===== config.mk =====
export PLATFORM = asap7
export DESIGN_NAME = shot_traj_flat
export DESIGN_NICKNAME = d
export VERILOG_FILES = /design/src/rtl/shot_traj_if.sv /design/src/rtl/shot_traj.sv /design/src/flat_wrapper.sv
export SDC_FILE = /design/constraint.sdc
export NUM_CORES = 1
export LEC_CHECK = 0
export BUFFER_PORTS_ARGS = -buffer_cell BUFx2_ASAP7_75t_R
export CAP_MARGIN = 5
export CORE_AREA = 0.5 0.5 8.6 8.8
export CORNER = TC
export DETAILED_ROUTE_END_ITERATION = 6
export DIE_AREA = 0 0 9.1 9.3
export GPL_TIMING_DRIVEN = 0
export HOLD_SLACK_MARGIN = 3.0
export PLACE_DENSITY = 0.76
export REMOVE_ABC_BUFFERS = 1
export SLEW_MARGIN = 20
export SYNTH_ARGS = -nofsm -noshare
export SYNTH_HDL_FRONTEND = slang
export SYNTH_SLANG_ARGS = --single-unit
export TNS_END_PERCENT = 100

===== constraint.sdc =====
# times in ps, capacitances in fF
create_clock -name clk -period 490 [get_ports clk]
set_clock_uncertainty 5 [all_clocks]
set_input_delay 49 -clock clk [delete_from_list [all_inputs] [get_ports clk]]
set_output_delay 49 -clock clk [all_outputs]
set_load 5 [all_outputs]

===== src/rtl/shot_traj_if.sv =====
// Shot trajectory bus: launch/aim/pacing inputs and shot position/status outputs.
interface shot_traj_if;
   logic       fire;
   logic       step_tick;
   logic       hit;
   logic [4:0] x_pos;
   logic [4:0] run;
   logic [4:0] rise;
   logic       dir;
   logic [4:0] shot_x;
   logic [4:0] shot_y;
   logic       shot_active;
   logic       shot_done;
   logic       shot_hit;

   // Upstream/environment side: drives aim and pacing, observes the shot.
   modport master (
      output fire, step_tick, hit, x_pos, run, rise, dir,
      input  shot_x, shot_y, shot_active, shot_done, shot_hit
   );

   // Trajectory engine side.
   modport slave (
      input  fire, step_tick, hit, x_pos, run, rise, dir,
      output shot_x, shot_y, shot_active, shot_done, shot_hit
   );
endinterface


===== src/rtl/shot_traj.sv =====
// Projectile trajectory engine: latches the aim vector on fire, steps the shot
// one move per tick across a 32-column field, reflecting off the side walls,
// and ends the flight on a collision hit or when the next step passes Y_MAX.
module shot_traj #(
   parameter int unsigned Y_MAX = 15
) (
   input logic        clk,
   input logic        reset,
   shot_traj_if.slave bus
);

   typedef enum logic [1:0] {
      IDLE = 2'd0,
      FLY  = 2'd1,
      DONE = 2'd2
   } state_t;

   localparam logic [5:0] Y_LIMIT = 6'(Y_MAX);

   state_t     state;
   logic [4:0] run_l;
   logic [4:0] rise_l;
   logic       dir_l;
   logic [4:0] x_r;
   logic [4:0] y_r;
   logic       active_r;
   logic       done_r;
   logic       hit_r;

   logic [5:0] x6;
   logic [5:0] run6;
   logic [5:0] x_sum;
   logic [5:0] y_sum;
   logic [4:0] next_x;
   logic       next_dir;
   logic       y_over;

   assign x6     = {1'b0, x_r};
   assign run6   = {1'b0, run_l};
   assign x_sum  = x6 + run6;
   assign y_sum  = {1'b0, y_r} + {1'b0, rise_l};
   assign y_over = (y_sum > Y_LIMIT);

   // Next column and direction; a wall crossing folds the overshoot back into
   // the field and reverses travel, so the result stays within 0..31.
   always_comb begin
      next_x   = x_r;
      next_dir = dir_l;
      if (!dir_l) begin
         if (run6 > x6) begin
            next_x   = 5'(run6 - x6);
            next_dir = 1'b1;
         end else begin
            next_x = 5'(x6 - run6);
         end
      end else begin
         if (x_sum > 6'd31) begin
            next_x   = 5'(6'd62 - x_sum);
            next_dir = 1'b0;
         end else begin
            next_x = 5'(x_sum);
         end
      end
   end

   // Flight FSM with registered position and status outputs.
   always_ff @(posedge clk) begin
      if (!reset) begin
         state    <= IDLE;
         run_l    <= '0;
         rise_l   <= '0;
         dir_l    <= 1'b0;
         x_r      <= '0;
         y_r      <= '0;
         active_r <= 1'b0;
         done_r   <= 1'b0;
         hit_r    <= 1'b0;
      end else begin
         case (state)
            IDLE: begin
               done_r <= 1'b0;
               if (bus.fire && (bus.rise != 5'd0)) begin
                  run_l    <= bus.run;
                  rise_l   <= bus.rise;
                  dir_l    <= bus.dir;
                  x_r      <= bus.x_pos;
                  y_r      <= '0;
                  active_r <= 1'b1;
                  hit_r    <= 1'b0;
                  state    <= FLY;
               end
            end
            FLY: begin
               if (bus.hit) begin
                  active_r <= 1'b0;
                  done_r   <= 1'b1;
                  hit_r    <= 1'b1;
                  state    <= DONE;
               end else if (bus.step_tick) begin
                  if (y_over) begin
                     active_r <= 1'b0;
                     done_r   <= 1'b1;
                     hit_r    <= 1'b0;
                     state    <= DONE;
                  end else begin
                     y_r   <= 5'(y_sum);
                     x_r   <= next_x;
                     dir_l <= next_dir;
                  end
               end
            end
            DONE: begin
               done_r <= 1'b0;
               state  <= IDLE;
            end
            default: begin
               active_r <= 1'b0;
               done_r   <= 1'b0;
               state    <= IDLE;
            end
         endcase
      end
   end

   assign bus.shot_x      = x_r;
   assign bus.shot_y      = y_r;
   assign bus.shot_active = active_r;
   assign bus.shot_done   = done_r;
   assign bus.shot_hit    = hit_r;

endmodule


===== src/flat_wrapper.sv =====
// flat-port wrapper written by rule: the top's interface ports become plain ports
module shot_traj_flat 
#(
   parameter int unsigned Y_MAX = 15
)
  (clk, reset, bus_fire, bus_step_tick, bus_hit, bus_x_pos, bus_run, bus_rise, bus_dir, bus_shot_x, bus_shot_y, bus_shot_active, bus_shot_done, bus_shot_hit);
  shot_traj_if bus_i ();
  input logic clk;
  input logic reset;
  input wire logic [$bits(bus_i.fire)-1:0] bus_fire;
  input wire logic [$bits(bus_i.step_tick)-1:0] bus_step_tick;
  input wire logic [$bits(bus_i.hit)-1:0] bus_hit;
  input wire logic [$bits(bus_i.x_pos)-1:0] bus_x_pos;
  input wire logic [$bits(bus_i.run)-1:0] bus_run;
  input wire logic [$bits(bus_i.rise)-1:0] bus_rise;
  input wire logic [$bits(bus_i.dir)-1:0] bus_dir;
  output wire logic [$bits(bus_i.shot_x)-1:0] bus_shot_x;
  output wire logic [$bits(bus_i.shot_y)-1:0] bus_shot_y;
  output wire logic [$bits(bus_i.shot_active)-1:0] bus_shot_active;
  output wire logic [$bits(bus_i.shot_done)-1:0] bus_shot_done;
  output wire logic [$bits(bus_i.shot_hit)-1:0] bus_shot_hit;
  assign bus_i.fire = bus_fire;
  assign bus_i.step_tick = bus_step_tick;
  assign bus_i.hit = bus_hit;
  assign bus_i.x_pos = bus_x_pos;
  assign bus_i.run = bus_run;
  assign bus_i.rise = bus_rise;
  assign bus_i.dir = bus_dir;
  assign bus_shot_x = bus_i.shot_x;
  assign bus_shot_y = bus_i.shot_y;
  assign bus_shot_active = bus_i.shot_active;
  assign bus_shot_done = bus_i.shot_done;
  assign bus_shot_hit = bus_i.shot_hit;
  shot_traj #(.Y_MAX(Y_MAX)) u_core (.clk(clk), .reset(reset), .bus(bus_i));
endmodule

===== asap7_excerpts/config.mk =====
# Excerpt of asap7/config.mk
# The design's config.mk overrides what is set with ?=.
export DONT_USE_CELLS          = *x1p*_ASAP7* *xp*_ASAP7*
export DONT_USE_CELLS          += SDF* ICG*
export MIN_ROUTING_LAYER       ?= M2
export MIN_CLK_ROUTING_LAYER   ?= M4
export MAX_ROUTING_LAYER       ?= M7

===== asap7_excerpts/tech.lef =====
# Excerpt of asap7/lef/asap7_tech_1x_201209.lef
LAYER M2
  TYPE ROUTING ;
  DIRECTION HORIZONTAL ;
  WIDTH 0.018 ;
  PITCH 0.045 0.036 ;
END M2
LAYER M3
  TYPE ROUTING ;
  DIRECTION VERTICAL ;
  PITCH 0.036 ;
  WIDTH 0.018 ;
END M3
LAYER M4
  TYPE ROUTING ;
  DIRECTION HORIZONTAL ;
  PITCH 0.048 ;
  WIDTH 0.024 ;
END M4
LAYER M5
  TYPE ROUTING ;
  DIRECTION VERTICAL ;
  PITCH 0.048 ;
  WIDTH 0.024 ;
END M5
LAYER M6
  TYPE ROUTING ;
  DIRECTION HORIZONTAL ;
  PITCH 0.064 ;
  WIDTH 0.032 ;
END M6
LAYER M7
  TYPE ROUTING ;
  DIRECTION VERTICAL ;
  PITCH 0.064 ;
  WIDTH 0.032 ;
  TYPE ROUTING ;
  DIRECTION VERTICAL ;
END M7
# Excerpt of asap7/lef/asap7sc7p5t_28_R_1x_220121a.lef
SITE asap7sc7p5t
  CLASS CORE ;
  SIZE 0.054 BY 0.270 ;
END asap7sc7p5t

===== asap7_excerpts/setRC.tcl =====
# Excerpt of asap7/setRC.tcl
# kohm/um and fF/um, for estimates until the routed wires are extracted.
set_layer_rc -layer M2 -resistance 4.62311E-02 -capacitance 1.84542E-01
set_layer_rc -layer M3 -resistance 3.63251E-02 -capacitance 1.53955E-01
set_layer_rc -layer M4 -resistance 2.03083E-02 -capacitance 1.89434E-01
set_layer_rc -layer M5 -resistance 1.93005E-02 -capacitance 1.71593E-01
set_layer_rc -layer M6 -resistance 1.18619E-02 -capacitance 1.76146E-01
set_layer_rc -layer M7 -resistance 1.25311E-02 -capacitance 1.47030E-01
set_wire_rc -signal -resistance 3.23151E-02 -capacitance 1.73323E-01
set_wire_rc -clock -resistance 5.13971E-02 -capacitance 1.44549E-01

===== asap7_excerpts/cells.lib =====
/* An excerpt, not the whole library; the values are those that the flow read. Cells: for some kinds
   of gate, the type with the most total area after synthesis (run 1). Some cells of the worst setup
   path after layout (run 1) are included. Some of that path's arcs have their delay table, in full.
   Where several tables fit an arc's edges, the slowest sets its delay; tables that set no delay on
   this path are left out. The other tables are samples, cut to their first index points. Units and
   nominal conditions, the same in each file, are given once. Other cells, attributes and tables are
   omitted. */
/* asap7/lib/NLDM/asap7sc7p5t_AO_RVT_TT_nldm_211120.lib.gz */
library (asap7sc7p5t_AO_RVT_TT_nldm_211120) {
  delay_model : table_lookup;
  capacitive_load_unit (1,ff);
  leakage_power_unit : "1pW";
  time_unit : "1ps";
  voltage_unit : "1V";
  nom_temperature : 25;
  nom_voltage : 0.7;
  operating_conditions (PVT_0P7V_25C) {
    process : 1;
    temperature : 25;
    voltage : 0.7;
  }
  cell (AO21x1_ASAP7_75t_R) {
    area : 0.08748;
    leakage_power () {
      value : 121.333;
    }
    pin (Y) {
      direction : output;
      function : "(A1 * A2) + (B)";
    }
    pin (A1) {
      direction : input;
      capacitance : 0.556025;
    }
    pin (A2) {
      direction : input;
      capacitance : 0.57002;
    }
    pin (B) {
      direction : input;
      capacitance : 0.570737;
    }
  }
}
/* asap7/lib/NLDM/asap7sc7p5t_OA_RVT_TT_nldm_211120.lib.gz */
library (asap7sc7p5t_OA_RVT_TT_nldm_211120) {
  lu_table_template (delay_template_7x7_x1) {
    variable_1 : input_net_transition;
    variable_2 : total_output_net_capacitance;
  }
  power_lut_template (power_template_7x7_x1) {
    variable_1 : input_transition_time;
    variable_2 : total_output_net_capacitance;
  }
  cell (OA211x2_ASAP7_75t_R) {
    area : 0.11664;
    leakage_power () {
      value : 158.446;
    }
    pin (Y) {
      direction : output;
      function : "(A1 * B * C) + (A2 * B * C)";
      timing () {
        related_pin : "B";
        timing_sense : positive_unate;
        timing_type : combinational;
        when : "(A1 * A2 * C)";
        cell_fall (delay_template_7x7_x1) {
          index_1 ("5, 10, 20, 40, 80, 160, 320");
          index_2 ("1.44, 2.88, 5.76, 11.52, 23.04, 46.08, 92.16");
          values ( \
            "35.09, 39.0991, 45.5272, 56.2338, 75.6081, 113.393, 188.486", \
            "36.8354, 40.8781, 47.2683, 57.9714, 77.4708, 115.231, 190.341", \
            "40.1358, 44.159, 50.5925, 61.3056, 80.8182, 118.601, 193.693", \
            "47.7278, 51.6978, 58.1822, 68.9126, 88.4301, 126.244, 201.343", \
            "61.6576, 65.7377, 72.195, 82.9658, 102.491, 140.269, 215.308", \
            "82.877, 87.5061, 94.5731, 105.796, 125.486, 163.275, 238.28", \
            "113.474, 118.779, 126.622, 138.773, 158.961, 196.839, 271.905" \
          );
        }
      }
      internal_power () {
        related_pin : "C";
        when : "(!A1 * A2 * B)";
        rise_power (power_template_7x7_x1) {
          index_1 ("5, 10, 20");
          index_2 ("1.44, 2.88, 5.76");
          values ( \
            "0.182451, 0.188444, 0.196101", \
            "0.18054, 0.186668, 0.194851", \
            "0.179179, 0.184837, 0.192528" \
          );
        }
      }
    }
    pin (A1) {
      direction : input;
      capacitance : 0.488092;
    }
    pin (A2) {
      direction : input;
      capacitance : 0.516908;
    }
    pin (B) {
      direction : input;
      capacitance : 0.393812;
    }
    pin (C) {
      direction : input;
      capacitance : 0.404454;
    }
  }
}
/* asap7/lib/NLDM/asap7sc7p5t_SEQ_RVT_TT_nldm_220123.lib */
library (asap7sc7p5t_SEQ_RVT_TT_nldm_220123) {
  power_lut_template (passive_power_template_7x1) {
    variable_1 : input_transition_time;
  }
  cell (DFFHQNx1_ASAP7_75t_R) {
    area : 0.2916;
    leakage_power () {
      value : 229.737;
    }
    pin (QN) {
      direction : output;
      function : "IQN";
    }
    pin (CLK) {
      direction : input;
      capacitance : 0.474736;
      internal_power () {
        when : "(!D * !QN)";
        fall_power (passive_power_template_7x1) {
          index_1 ("5, 10");
          values ( \
            "0.573837, 0.570405" \
          );
        }
      }
    }
    pin (D) {
      direction : input;
      capacitance : 0.558822;
    }
    ff (IQN,IQNN) {
      clocked_on : "CLK";
      next_state : "!D";
    }
  }
}
/* asap7/lib/NLDM/asap7sc7p5t_SIMPLE_RVT_TT_nldm_211120.lib.gz */
library (asap7sc7p5t_SIMPLE_RVT_TT_nldm_211120) {
  lu_table_template (delay_template_7x7_x1) {
    variable_1 : input_net_transition;
    variable_2 : total_output_net_capacitance;
  }
  cell (AND3x1_ASAP7_75t_R) {
    area : 0.08748;
    leakage_power () {
      value : 100.76;
    }
    pin (Y) {
      direction : output;
      function : "(A * B * C)";
    }
    pin (A) {
      direction : input;
      capacitance : 0.589755;
    }
    pin (B) {
      direction : input;
      capacitance : 0.553015;
    }
    pin (C) {
      direction : input;
      capacitance : 0.55229;
    }
  }
  cell (FAx1_ASAP7_75t_R) {
    area : 0.20412;
    leakage_power () {
      value : 212.189;
    }
    pin (CON) {
      direction : output;
      function : "(!A * !B) + (!A * !CI) + (!B * !CI)";
    }
    pin (SN) {
      direction : output;
      function : "(A * B * !CI) + (A * !B * CI) + (!A * B * CI) + (!A * !B * !CI)";
    }
    pin (A) {
      direction : input;
      capacitance : 1.82696;
    }
    pin (B) {
      direction : input;
      capacitance : 1.99671;
    }
    pin (CI) {
      direction : input;
      capacitance : 1.49446;
    }
  }
  cell (OR3x1_ASAP7_75t_R) {
    area : 0.08748;
    pin (Y) {
      direction : output;
      function : "(A) + (B) + (C)";
      timing () {
        related_pin : "A";
        timing_sense : positive_unate;
        timing_type : combinational;
        cell_fall (delay_template_7x7_x1) {
          index_1 ("5, 10, 20, 40, 80, 160, 320");
          index_2 ("0.72, 1.44, 2.88, 5.76, 11.52, 23.04, 46.08");
          values ( \
            "25.7458, 29.3404, 35.2803, 45.5561, 64.7056, 102.143, 176.808", \
            "26.7856, 30.3813, 36.3023, 46.604, 65.7187, 103.179, 177.828", \
            "29.6559, 33.2429, 39.1567, 49.4658, 68.614, 106.062, 180.722", \
            "35.1281, 38.7962, 44.7739, 55.0552, 74.2353, 111.694, 186.353", \
            "43.2963, 47.0516, 53.1983, 63.8639, 83.2008, 120.714, 195.362", \
            "55.0486, 59.0514, 65.3853, 75.8466, 95.5756, 133.269, 208.129", \
            "72.1277, 76.5694, 83.3569, 94.335, 113.851, 151.605, 226.904" \
          );
        }
      }
    }
    pin (A) {
      direction : input;
      capacitance : 0.591509;
    }
    pin (B) {
      direction : input;
      capacitance : 0.553062;
    }
    pin (C) {
      direction : input;
      capacitance : 0.553348;
    }
  }
}

; Word-level counts from Yosys, hierarchy flattened
; Index checks and enable logic that the tools add are counted.
[totals]
register_bits = 26
input_bits = 21
[op_classes]
add_sub_neg = 5
n_lt_le_gt_ge = 3
n_eq_ne = 8
muxes = 37
bitwise = 1
reduce_logical = 13
[ops]
columns = op, n
row1 = 5-bit 2-to-1 mux, 11
row2 = 5-bit case mux with 2 select lines, 2
row3 = 1-bit 2-to-1 mux, 16
row4 = 5-bit by 5-bit adder with 6-bit output, 2
row5 = 5-bit subtractor, 2
row6 = 2-bit 2-to-1 mux, 4
row7 = 4-bit AND reduction, 2
row8 = 6-bit by 4-bit greater-than comparator with 1-bit output (second input constant), 1
row9 = 6-bit by 5-bit greater-than comparator with 1-bit output (second input constant), 1
row10 = 2-bit inequality test (second input constant), 3
row11 = 2-bit AND reduction, 3
row12 = 2-bit nonzero test, 3
row13 = 5-bit greater-than comparator, 1
row14 = 5-bit AND reduction, 1
row15 = 5-bit nonzero test, 1
row16 = 5-bit subtractor (first input constant), 1
row17 = 1-bit case mux with 2 select lines, 2
row18 = 2-bit case mux with 2 select lines, 1
row19 = 3-bit by 2-bit inequality test with 1-bit output (second input constant), 1
row20 = 3-bit inequality test (second input constant), 1
row21 = 1-bit case mux with 3 select lines, 1
row22 = 3-bit AND reduction, 1
row23 = 2-bit by 1-bit equality test with 1-bit output (second input constant), 1
row24 = 2-bit equality test (second input constant), 1
row25 = 4 further kinds, 4

; Depth between registers and ports, before layout
; Gate-level depths: netlist (run 1).
[depth]
word_depth = 8
depth_mapped = 10
ltp_nobuf = 9

; Least setup slack after synthesis (run 1)
; No wires, ideal clock.
[synth_path]
path_type = register -> register
startpoint = reg u_core.x_r[1], in the netlist u_core.bus.shot_x[1]
endpoint = reg u_core.x_r[4], in the netlist u_core.bus.shot_x[4]
t_arrival_ps = 342.4
t_required_ps = 464.4
slack_ps = 122.1
path_stages_with_launch = 9
cell_sequence = DFFHQNx1 OA211x2 NOR3x1 FAx1 OR3x1 OR3x1 OA211x2 AND3x1 AOI21x1
[synth_via]
elab_chain_cells = 8
[synth_rtl]
columns = item, line
row1 = from (decl), shot_traj.sv:24  ; logic [4:0] x_r;
row2 = from (signal assigned), shot_traj.sv:86  ; x_r <= bus.x_pos;
row3 = from (signal assigned), shot_traj.sv:107  ; x_r <= next_x;
row4 = 5-bit by 5-bit adder with 6-bit output, shot_traj.sv:40  ; assign x_sum = x6 + run6;
row5 = 5-bit subtractor / 6-bit by 5-bit greater-than comparator with 1-bit output (equally long branches), "shot_traj.sv:58, shot_traj.sv:57"
row6 = 5-bit 2-to-1 mux, shot_traj.sv:57  ; if (x_sum > 6'd31) begin
row7 = 5-bit 2-to-1 mux (*), shot_traj.sv:49  ; if (!dir_l) begin
row8 = 5-bit 2-to-1 mux (*), shot_traj.sv:100  ; if (y_over) begin
row9 = 5-bit 2-to-1 mux (*), shot_traj.sv:99  ; end else if (bus.step_tick) begin
row10 = 5-bit 2-to-1 mux (*), shot_traj.sv:94  ; if (bus.hit) begin
row11 = 5-bit case mux with 2 select lines (*), shot_traj.sv:79  ; case (state)
; Every way passes the cells marked *; elsewhere a longest branch is shown, timed or not. The select of a mux whose other input is x is not followed.
; A chain may end at the register's enable or synchronous reset.

; Worst setup path in the final report (run 1)
; Same ends and word-level chain as after synthesis.

; The excerpt's cells in the synthesized netlist (run 1)
[synth_cell_usage]
columns = cell_type, n, area_um2
row1 = DFFHQNx1, 26, 7.582
row2 = OA211x2, 24, 2.799
row3 = AO21x1, 19, 1.662
row4 = AND3x1, 15, 1.312
row5 = FAx1, 6, 1.225
row6 = OR3x1, 9, 0.787
row7 = other types (24), 131, 12.976
row8 = all cells, 230, 28.344

; Slew, load and delay along the final worst setup path (run 1)
; Loads are pin plus wire capacitance. Wire resistance can move a delay away from a plain table lookup.
[layout_path_start]
path_type = register -> register
launch_clock_arrival_ps = 50.1
[layout_arcs]
columns = cell_type, arc, edge_in_out, wire_delay_in_ps, input_slew_ps, load_cap_fF, arc_delay_ps
row1 = DFFHQNx1, CLK to QN, rise to fall, 0.0, 43.3, 8.05, 90.4
row2 = OA211x2, C to Y, fall to fall, 1.0, 71.2, 2.09, 62.7
row3 = NOR3x1, C to Y, fall to rise, 0.3, 18.7, 2.31, 21.9
row4 = FAx1, B to SN, rise to fall, 0.2, 28.0, 1.81, 64.3
row5 = OR3x1, A to Y, fall to fall, 0.1, 58.5, 1.47, 42.7
row6 = OR3x1, B to Y, fall to fall, 0.1, 18.2, 0.51, 29.5
row7 = OA211x2, B to Y, fall to fall, 0.0, 12.0, 0.93, 36.0
row8 = AND3x1, A to Y, fall to fall, 0.1, 13.8, 1.23, 18.7
row9 = AOI21x1, A2 to Y, fall to rise, 0.1, 11.8, 0.67, 11.8
[layout_capture]
t_arrival_ps = 430.1
t_required_ps = 525.3
slack_ps = 95.2

==> metrics.txt, run 1 <==
status=complete, no violations; wl on M2=~220 microns; GR Overflow Total=0; r2r setup slk=95 ps; Initial DRC Count=between 50 and 60; R2R Path Start=u_core.bus.shot_x[1]; fin worst setup slack=95.17 ps; most frequent cells in the layout=BUFx2 (36), INVx1 (26), DFFHQNx1 (26), OA211x2 (24), AO21x1 (19); Hold Path Class=in -> reg; wire length per cell=1.747 microns; die height=9.300 microns; Final Total Pwr=0.0002026 W; hold buffers post-CTS=0; Peak Freq=between 2 and 3 GHz; post-CTS sizing=0; I/O Buffers=33; Slew HR=between 50% and 60%; final RePlAce weighted congestion=~0.52; final net count=284; M4 WL post-DR=~47 microns; die area=between 80 and 90 sq um; clock sinks=26; crit path kind=reg -> reg; minimum hold slack=15.79 ps; dpl hpwl=~420 microns; worst reg2reg endpoint=u_core.bus.shot_x[4]; routed vias=2,156; DRT Wirelength=552 microns; final setup TNS=0 ps; final hold violation count=0; crit-path max FO=7; RSZ-0062 raised after global routing=no; Max Slew Vio Count=0; number of global-route vias before repair=between 2,000 and 2,500; CTS max path bufs=2; Root Buffer=BUFx2; PwrDens=roughly 6400 mW/mm^2; minimum clock period=394.8 ps; first-pass GRT wire length=909 microns; CP Capture Type=register; warnings from Yosys=1; Cells after Synth=230; synthesis-stage register bit count=26; DR WL M3=275 microns; Netlist cell types=30; DRT Pass-1 Iters=4; hold path cells=2; Post-Place Setup Slack=approximately 99 ps; final period utilization=80.58%; fill count=approximately 360; critical path startpoint category=register; R2R cell count=8; MaxCap Viol Count=0; synthesized cell area=28.34 sq um; Max VDD drop=0.001562 V; Initial Util=43.49%; crit path to=u_core.bus.shot_x[4]; GRT Total Usage=8.421%; commonest non-fill, non-tap cell in the layout=BUFx2; Worst EP required=525 ps; Post-DRT Antenna Nets=0; worst skew pair latency=52 ps; final setup vio count=0; setup repair bufs after CTS=0; Area growth syn-to-layout=12.34%; # H-tree levels=1; Via density=6.823; largest net degree at the start of global routing=28; core area=65.17 sq um; CTS tree=done; Num CTS Buffers=3; share of post-route cells with drive strength above 1=43.36%; register area share after synthesis=26.75%; antenna cells=0; # rows=30; CP startpoint=u_core.bus.shot_x[1]; num ports=34; CP Data Arrival Time=430 ps; DR DRC count=0; CTS clock-pin slew for the worst setup and hold paths=47 ps; Worst Tran Pin Value=136.5 ps; LEAKAGE=25.86 nW; die width=roughly 9.1 microns; Post-Syn Area per Cell=0.1232 sq um
==> per-layer routing <==
layer	GRT usage [%]	share of wire, %
M2	20.68	39
M3	16.65	50
M4	2.018	8.5
M5	1.552	2.2
M6	0	0
M7	0	0
==> how the worst min path moves through the flow <==
stage                                    start              endpoint  slack, ps
final                               bus_run[4]       u_core.run_l[4]         16
after CTS                           bus_run[4]       u_core.run_l[4]         16
after global placement    u_core.bus.shot_y[4]  u_core.bus.shot_y[4]         59
after global routing                bus_run[3]       u_core.run_l[3]         13
after floorplan                          reset       u_core.state[1]         46
after detailed placement  u_core.bus.shot_y[4]  u_core.bus.shot_y[4]         60
==> cells in the mapped netlist <==
master,number,area share (%)
BUFx2,6,1.5
INVx1,26,4.0
OR4x1,1,0.36
OA211x2,24,9.9
XNOR2x2,7,4.0
AND2x2,14,4.3
OAI21x1,6,2.5
DFFHQNx1,26,27
OR5x1,3,1.2
NOR3x1,5,2.8
AO22x1,2,0.93
AOI221x1,1,0.72
NAND2x1,14,4.3
AO21x1,19,5.9
OA21x2,9,3.2
BUFx3,3,0.93
AOI21x1,2,0.82
XNOR2x1,2,1.2
INVx2,1,0.21
NAND3x1,1,0.57
MAJx2,7,3.2
AO32x1,1,0.41
AND3x1,15,4.6
BUFx6f,2,1.0
NOR2x1,6,1.9
FAx1,6,4.3
OR2x2,5,1.5
XOR2x2,6,3.4
OR3x1,9,2.8
OA222x2,1,0.62
==> kinds of logic after synthesis <==
kind of cell / after synthesis / synth area share [%]
buffers and inverters: 38 / 7.716
adders and majority gates: 13 / 7.562
DFF: 26 / 26.75
AOI/OAI and AO/OA: 65 / 24.95
xor gates and xnor gates: 15 / 8.591
and+or+nand+nor: 73 / 24.43
==> metrics by stage <==
stage | cells | cell area, sq um | util (%)
6_report | 316 | 31.84 | 48.86
5_1_grt | 316 | 31.84 | 48.86
4_1_cts | 316 | 31.84 | 48.86
3_5_place_dp | 312 | 31.51 | 48.34
3_3_place_gp | 312 | 31.51 | 48.34
2_1_floorplan | 219 | 27.35 | -
==> worst max-delay path: stages, from the launching register on <==
cell and delay, ps:
DFFHQNx1 90, OA211x2 63, NOR3x1 22, FAx1 64, OR3x1 43, OR3x1 30, OA211x2 36, AND3x1 19
AOI21x1 12
==> sequential cells by signal (all words and copies together) (netlist names) <==
name and flops:
u_core.rise_l 5, u_core.dir_l 1, u_core.bus.shot_y 5, u_core.bus.shot_done 1, u_core.bus.shot_hit 1, u_core.run_l 5
u_core.bus.shot_active 1, u_core.bus.shot_x 5, u_core.state 2
==> report_power, final <==
group / total, W / internal [W] / leakage [nW] / switching, W
logic: 0.0000950 / 0.0000478 / 19.7 / 0.0000471
clock network: 0.0000293 / 0.0000101 / 0.341 / 0.0000193
registers: 0.0000783 / 0.0000693 / 5.83 / 0.00000900
==> layout make-up <==
type	count	area [sq um]	share of cell area (%)
sequential	26	7.582	23.81
timing repair buffer	33	2.406	7.555
inverter	27	1.196	3.755
multi-input combinational	166	18.57	58.33
clock buffer	4	0.3353	1.053
tap	60	1.750	5.495
Power figures use the tool's default switching activity.
==> run 2: changes to the inputs <==
clock period = 370 ps   (was 490 ps; I/O delays follow)
==> run 2 against run 1 <==
Against the previous run:
- hold slack lost 10 ps
- critical path depth is the same
- sequential power grew 32%
- clock power grew 33%
- die area is the same
- non-clock buffer count grew 10
- maximum frequency grew 8.4%
- via count grew 3.2%
- setup slack lost 89 ps
- register-to-register slack lost 89 ps
- design area grew 2.7%
- largest power group unchanged
- critical endpoint unchanged
- wire length grew 1.8%
==> metrics.txt, run 2 (synthesis results as in run 1) <==
final hold violation count=0; crit-path max FO=8; fin worst setup slack=5.673 ps; wire length per cell=1.724 microns; fill count=370; commonest non-fill, non-tap cell in the layout=BUFx2; die width=9.100 microns; DR DRC count=0; CTS clock-pin slew for the worst setup and hold paths=~47 ps; num ports=34; dpl hpwl=417.9 microns; # H-tree levels=1; number of global-route vias before repair=2,073; # rows=30; Storage cell area=7.625 sq um; crit path kind=reg -> reg; antenna cells=0; Max Slew Vio Count=0; critical path startpoint category=register; Max VDD drop=0.002085 V; CTS tree=done; Area growth syn-to-layout=15.43%; Num CTS Buffers=3; LEAKAGE=27.20 nW; share of post-route cells with drive strength above 1=46.62%; Slew HR=57.97%; CP Data Arrival Time=400 ps; minimum clock period=364.3 ps; multi-input combinational cell area=18.57 sq um; GRT Total Usage=~8.5%; die area=84.63 sq um; Post-Place Setup Slack=-20.78 ps; CTS max path bufs=2; MaxCap Viol Count=0; I/O Buffers=33; minimum hold slack=5.825 ps; post-layout util=50.20%; CP bufs+invs=0; die height=9.300 microns; final RePlAce weighted congestion=0.5224; worst skew pair latency=about 52 ps; wl on M2=~210 microns; DR WL M3=approximately 280 microns; final period utilization=98.47%; Initial DRC Count=50; most frequent cells in the layout=BUFx2 (39), INVx1 (26), OA211x2 (24), DFFHQNx1 (23), AO21x1 (19); Via density=6.825; Initial Util=43.49%; final setup vio count=0; Worst EP required=406 ps; Hold Path Class=in -> reg; DRT Pass-1 Iters=4; Worst Tran Pin Value=134.5 ps; routed vias=around 2,200; PwrDens=8386 mW/mm^2; CP Capture Type=register; GR Overflow Total=0; Post-DRT Antenna Nets=0; first-pass GRT wire length=913 microns; critical path's slowest cell=DFFHQNx2; clock sinks=26; cell chain of the critical path=OA211x2, NOR3x1, FAx1, OR3x1, OR3x1, OA211x2, AND3x1, AOI21x1; M4 WL post-DR=54 microns; largest net degree at the start of global routing=28; Root Buffer=BUFx2; delay-heaviest family, CP=simple AND/OR/NAND/NOR gates; Crit path largest cell delay=around 83 ps; DRT Wirelength=562 microns; core area=between 60 and 70 sq um; DR top layer=M5; status=complete, no violations; final net count=294; Peak Freq=2.745 GHz
[run 2: path summary, 6_finish.rpt]
check	startpoint	end	slack [ps]	cells after the start
worst max-delay path	u_core.run_l[2]	u_core.bus.shot_x[4]	6	8
worst max register to register	u_core.run_l[2]	u_core.bus.shot_x[4]	6	8
worst min-delay path	bus_rise[4]	u_core.rise_l[4]	6	2
worst min register to register	u_core.bus.shot_y[4]	u_core.bus.shot_y[4]	59	2
[run 2: stage by stage]
stage / total power [W] / instance area, sq um / std cells / TNS [ps]
2_1_floorplan: 0.0002136 / 27.35 / 219 / 0
3_3_place_gp: 0.0002318 / 31.51 / 312 / -14.76
3_5_place_dp: 0.0002327 / 31.51 / 312 / -20.78
4_1_cts: 0.0002713 / 32.13 / 319 / 0
5_1_grt: 0.0002828 / 32.72 / 326 / -3.940
6_report: 0.0002744 / 32.72 / 326 / 0
[run 2: per-layer routing]
metal  up-vias  global-route usage [%]
M1         855                       -
M2        1205                   20.87
M3         142                   16.83
M4          23                   1.867
M5           0                   1.552
M6           0                       0
M7           -                       0
[run 2: worst reg2reg max path, delay by kind of cell (launching register included)]
| family | cells | stage delay, ps |
|---|---|---|
| AO/OA/AOI/OAI | 3 | 93 |
| AND/OR/NAND/NOR | 4 | 111 |
| adder cells (fa/ha/maj) | 1 | 62 |
| flip-flops | 1 | 83 |
[run 2: report_power, final]
group / switching (W) / internal [W]
Clock: 0.0000256 / 0.0000134
Combinational: 0.0000649 / 0.0000676
Sequential: 0.0000108 / 0.0000920
Total: 0.000101 / 0.000173
[run 2: repair_timing]
item                                    4_1_cts  5_1_grt
pin swaps                                     1        0
gates resized for setup                       2        1
hold buffers                                  0        3
endpoints found under the setup margin        1        1
setup buffers                                 3        4
endpoints found under the hold margin         0        3
[run 2: final cells by class]
type / instances / area share (%)
timing repair buffer: 43 / 9.893
sequential: 26 / 23.31
clock buffer: 4 / 1.025
multi-input combinational: 166 / 56.77
inverter: 27 / 3.654
tap: 60 / 5.348
==> run 3: changes to the inputs <==
SETUP_SLACK_MARGIN = 50.0   (was not set)
==> run 3 against run 2 <==
Against the previous run:
- largest power group unchanged
- wire length up 5.7%
- power up 4.2%
- via count up 5.3%
- maximum frequency up 3.2%
- register-to-register slack better by 11 ps
- first-iteration DRC count down 22%
- highest routed layer unchanged
- critical endpoint unchanged
==> metrics.txt, run 3 (synthesis results as in run 1) <==
critical path startpoint category=register; multi-input combinational cell area=18.88 sq um; I/O Buffers=33; commonest non-fill, non-tap cell in the layout=BUFx2; Num CTS Buffers=3; die width=9.100 microns; Post-DRT Antenna Nets=0; share of post-route cells with drive strength above 1=between 50% and 60%; number of global-route vias before repair=approximately 2,200; RSZ-0062 raised after global routing=yes; PwrDens=8239 mW/mm^2; Max Slew Vio Count=0; DR DRC count=0; first-pass GRT wire length=957 microns; Storage cell area=7.669 sq um; Root Buffer=BUFx2; DRT Pass-1 Iters=3; Initial DRC Count=39; num ports=34; MaxCap Viol Count=0; status=complete, no violations; Via density=6.814; GR Overflow Total=0; Area growth syn-to-layout=22.37%; Initial Util=43.49%; Peak Freq=2.832 GHz; DRT Wirelength=594 microns; CTS max path bufs=2; Hold Path Class=in -> reg; critical path's slowest cell=DFFHQNx2; Max VDD drop=roughly 0.0021 V; final hold violation count=0; die area=84.63 sq um; final RePlAce weighted congestion=0.5224; Placed Area=31.51 sq um; minimum hold slack=roughly 5.6 ps; dpl hpwl=417.9 microns; final net count=312; routed vias=2,344; CP Data Arrival Time=391 ps; cell chain of the critical path=OA211x2, NOR3x1, FAx1, OR3x1, OR3x1, OA211x2, AND3x1, AOI21x1; final setup vio count=0; final setup TNS=0 ps; CP bufs+invs=0; Crit path largest cell delay=74 ps; LEAKAGE=just over 30 nW; final period utilization=95.43%; wire length per cell=approximately 1.7 microns; CTS clock-pin slew for the worst setup and hold paths=roughly 48 ps; largest net degree at the start of global routing=28; Final Total Pwr=0.0002858 W; fill count=361; antenna cells=0; # H-tree levels=1; Slew HR=between 70% and 80%; Worst Tran Pin Value=92.15 ps; crit path kind=reg -> reg; most frequent cells in the layout=BUFx2 (39), INVx1 (25), OA211x2 (24), BUFx3 (22), DFFHQNx1 (20); Finished Cell Area=roughly 35 sq um; crit-path max FO=4; # rows=30; GRT Total Usage=8.858%; minimum clock period=between 300 and 400 ps; Worst EP required=408 ps; core area=65.17 sq um; delay-heaviest family, CP=simple AND/OR/NAND/NOR gates; clock sinks=26; CP Capture Type=register; CTS tree=done; die height=9.300 microns; worst skew pair latency=~52 ps
run 3: report_power, final:
| group | internal (W) | switching, W | total (W) | leakage, nW |
|---|---|---|---|---|
| clock | 0.0000134 | 0.0000258 | 0.0000392 | 0.341 |
| sequential | 0.0000923 | 0.00000923 | 0.000102 | 6.15 |
| combinational | 0.0000756 | 0.0000694 | 0.000145 | 24.0 |
run 3: final timing paths:
check                            start                   end  slack, ps  depth (start not counted)
setup / recovery       u_core.run_l[1]  u_core.bus.shot_x[4]         17                          8
hold / removal             bus_rise[4]      u_core.rise_l[4]          6                          2
setup reg to reg       u_core.run_l[1]  u_core.bus.shot_x[4]         17                          8
hold reg to reg   u_core.bus.shot_y[4]  u_core.bus.shot_y[4]         59                          2
run 3: what timing repair did:
item | CTS | global route
resized for setup | 7 | 4
setup buffers | 17 | 7
endpoints found under the hold margin | 0 | 3
endpoints found under the setup margin | 9 | 9
hold buffers | 0 | 3
cloned | 0 | 1
pin swaps | 9 | 3
run 3: layout make-up:
class | count | share of cell area, %
multi-input cells | 167 | 54.43
flip-flops and latches | 26 | 22.11
clock buffers | 4 | 0.9668
repair buffers | 60 | 13.96
inverters | 27 | 3.489
well taps | 60 | 5.044
run 3: metal layers:
metal  wire [microns]  global-route usage [%]
M2                216                   21.34
M3                308                   17.98
M4                 58                   2.018
M5                 11                   1.552
M6                  0                       0
M7                  0                       0
run 3: per-stage QoR:
stage | setup slack, ps | util (%) | instances
floorplan | 1.696 | - | 219
global placement | -14.76 | 48.34 | 312
detailed placement | -20.78 | 48.34 | 312
CTS | 23.53 | 51.57 | 333
global route | 4.159 | 53.22 | 344
finish | 16.91 | 53.22 | 344
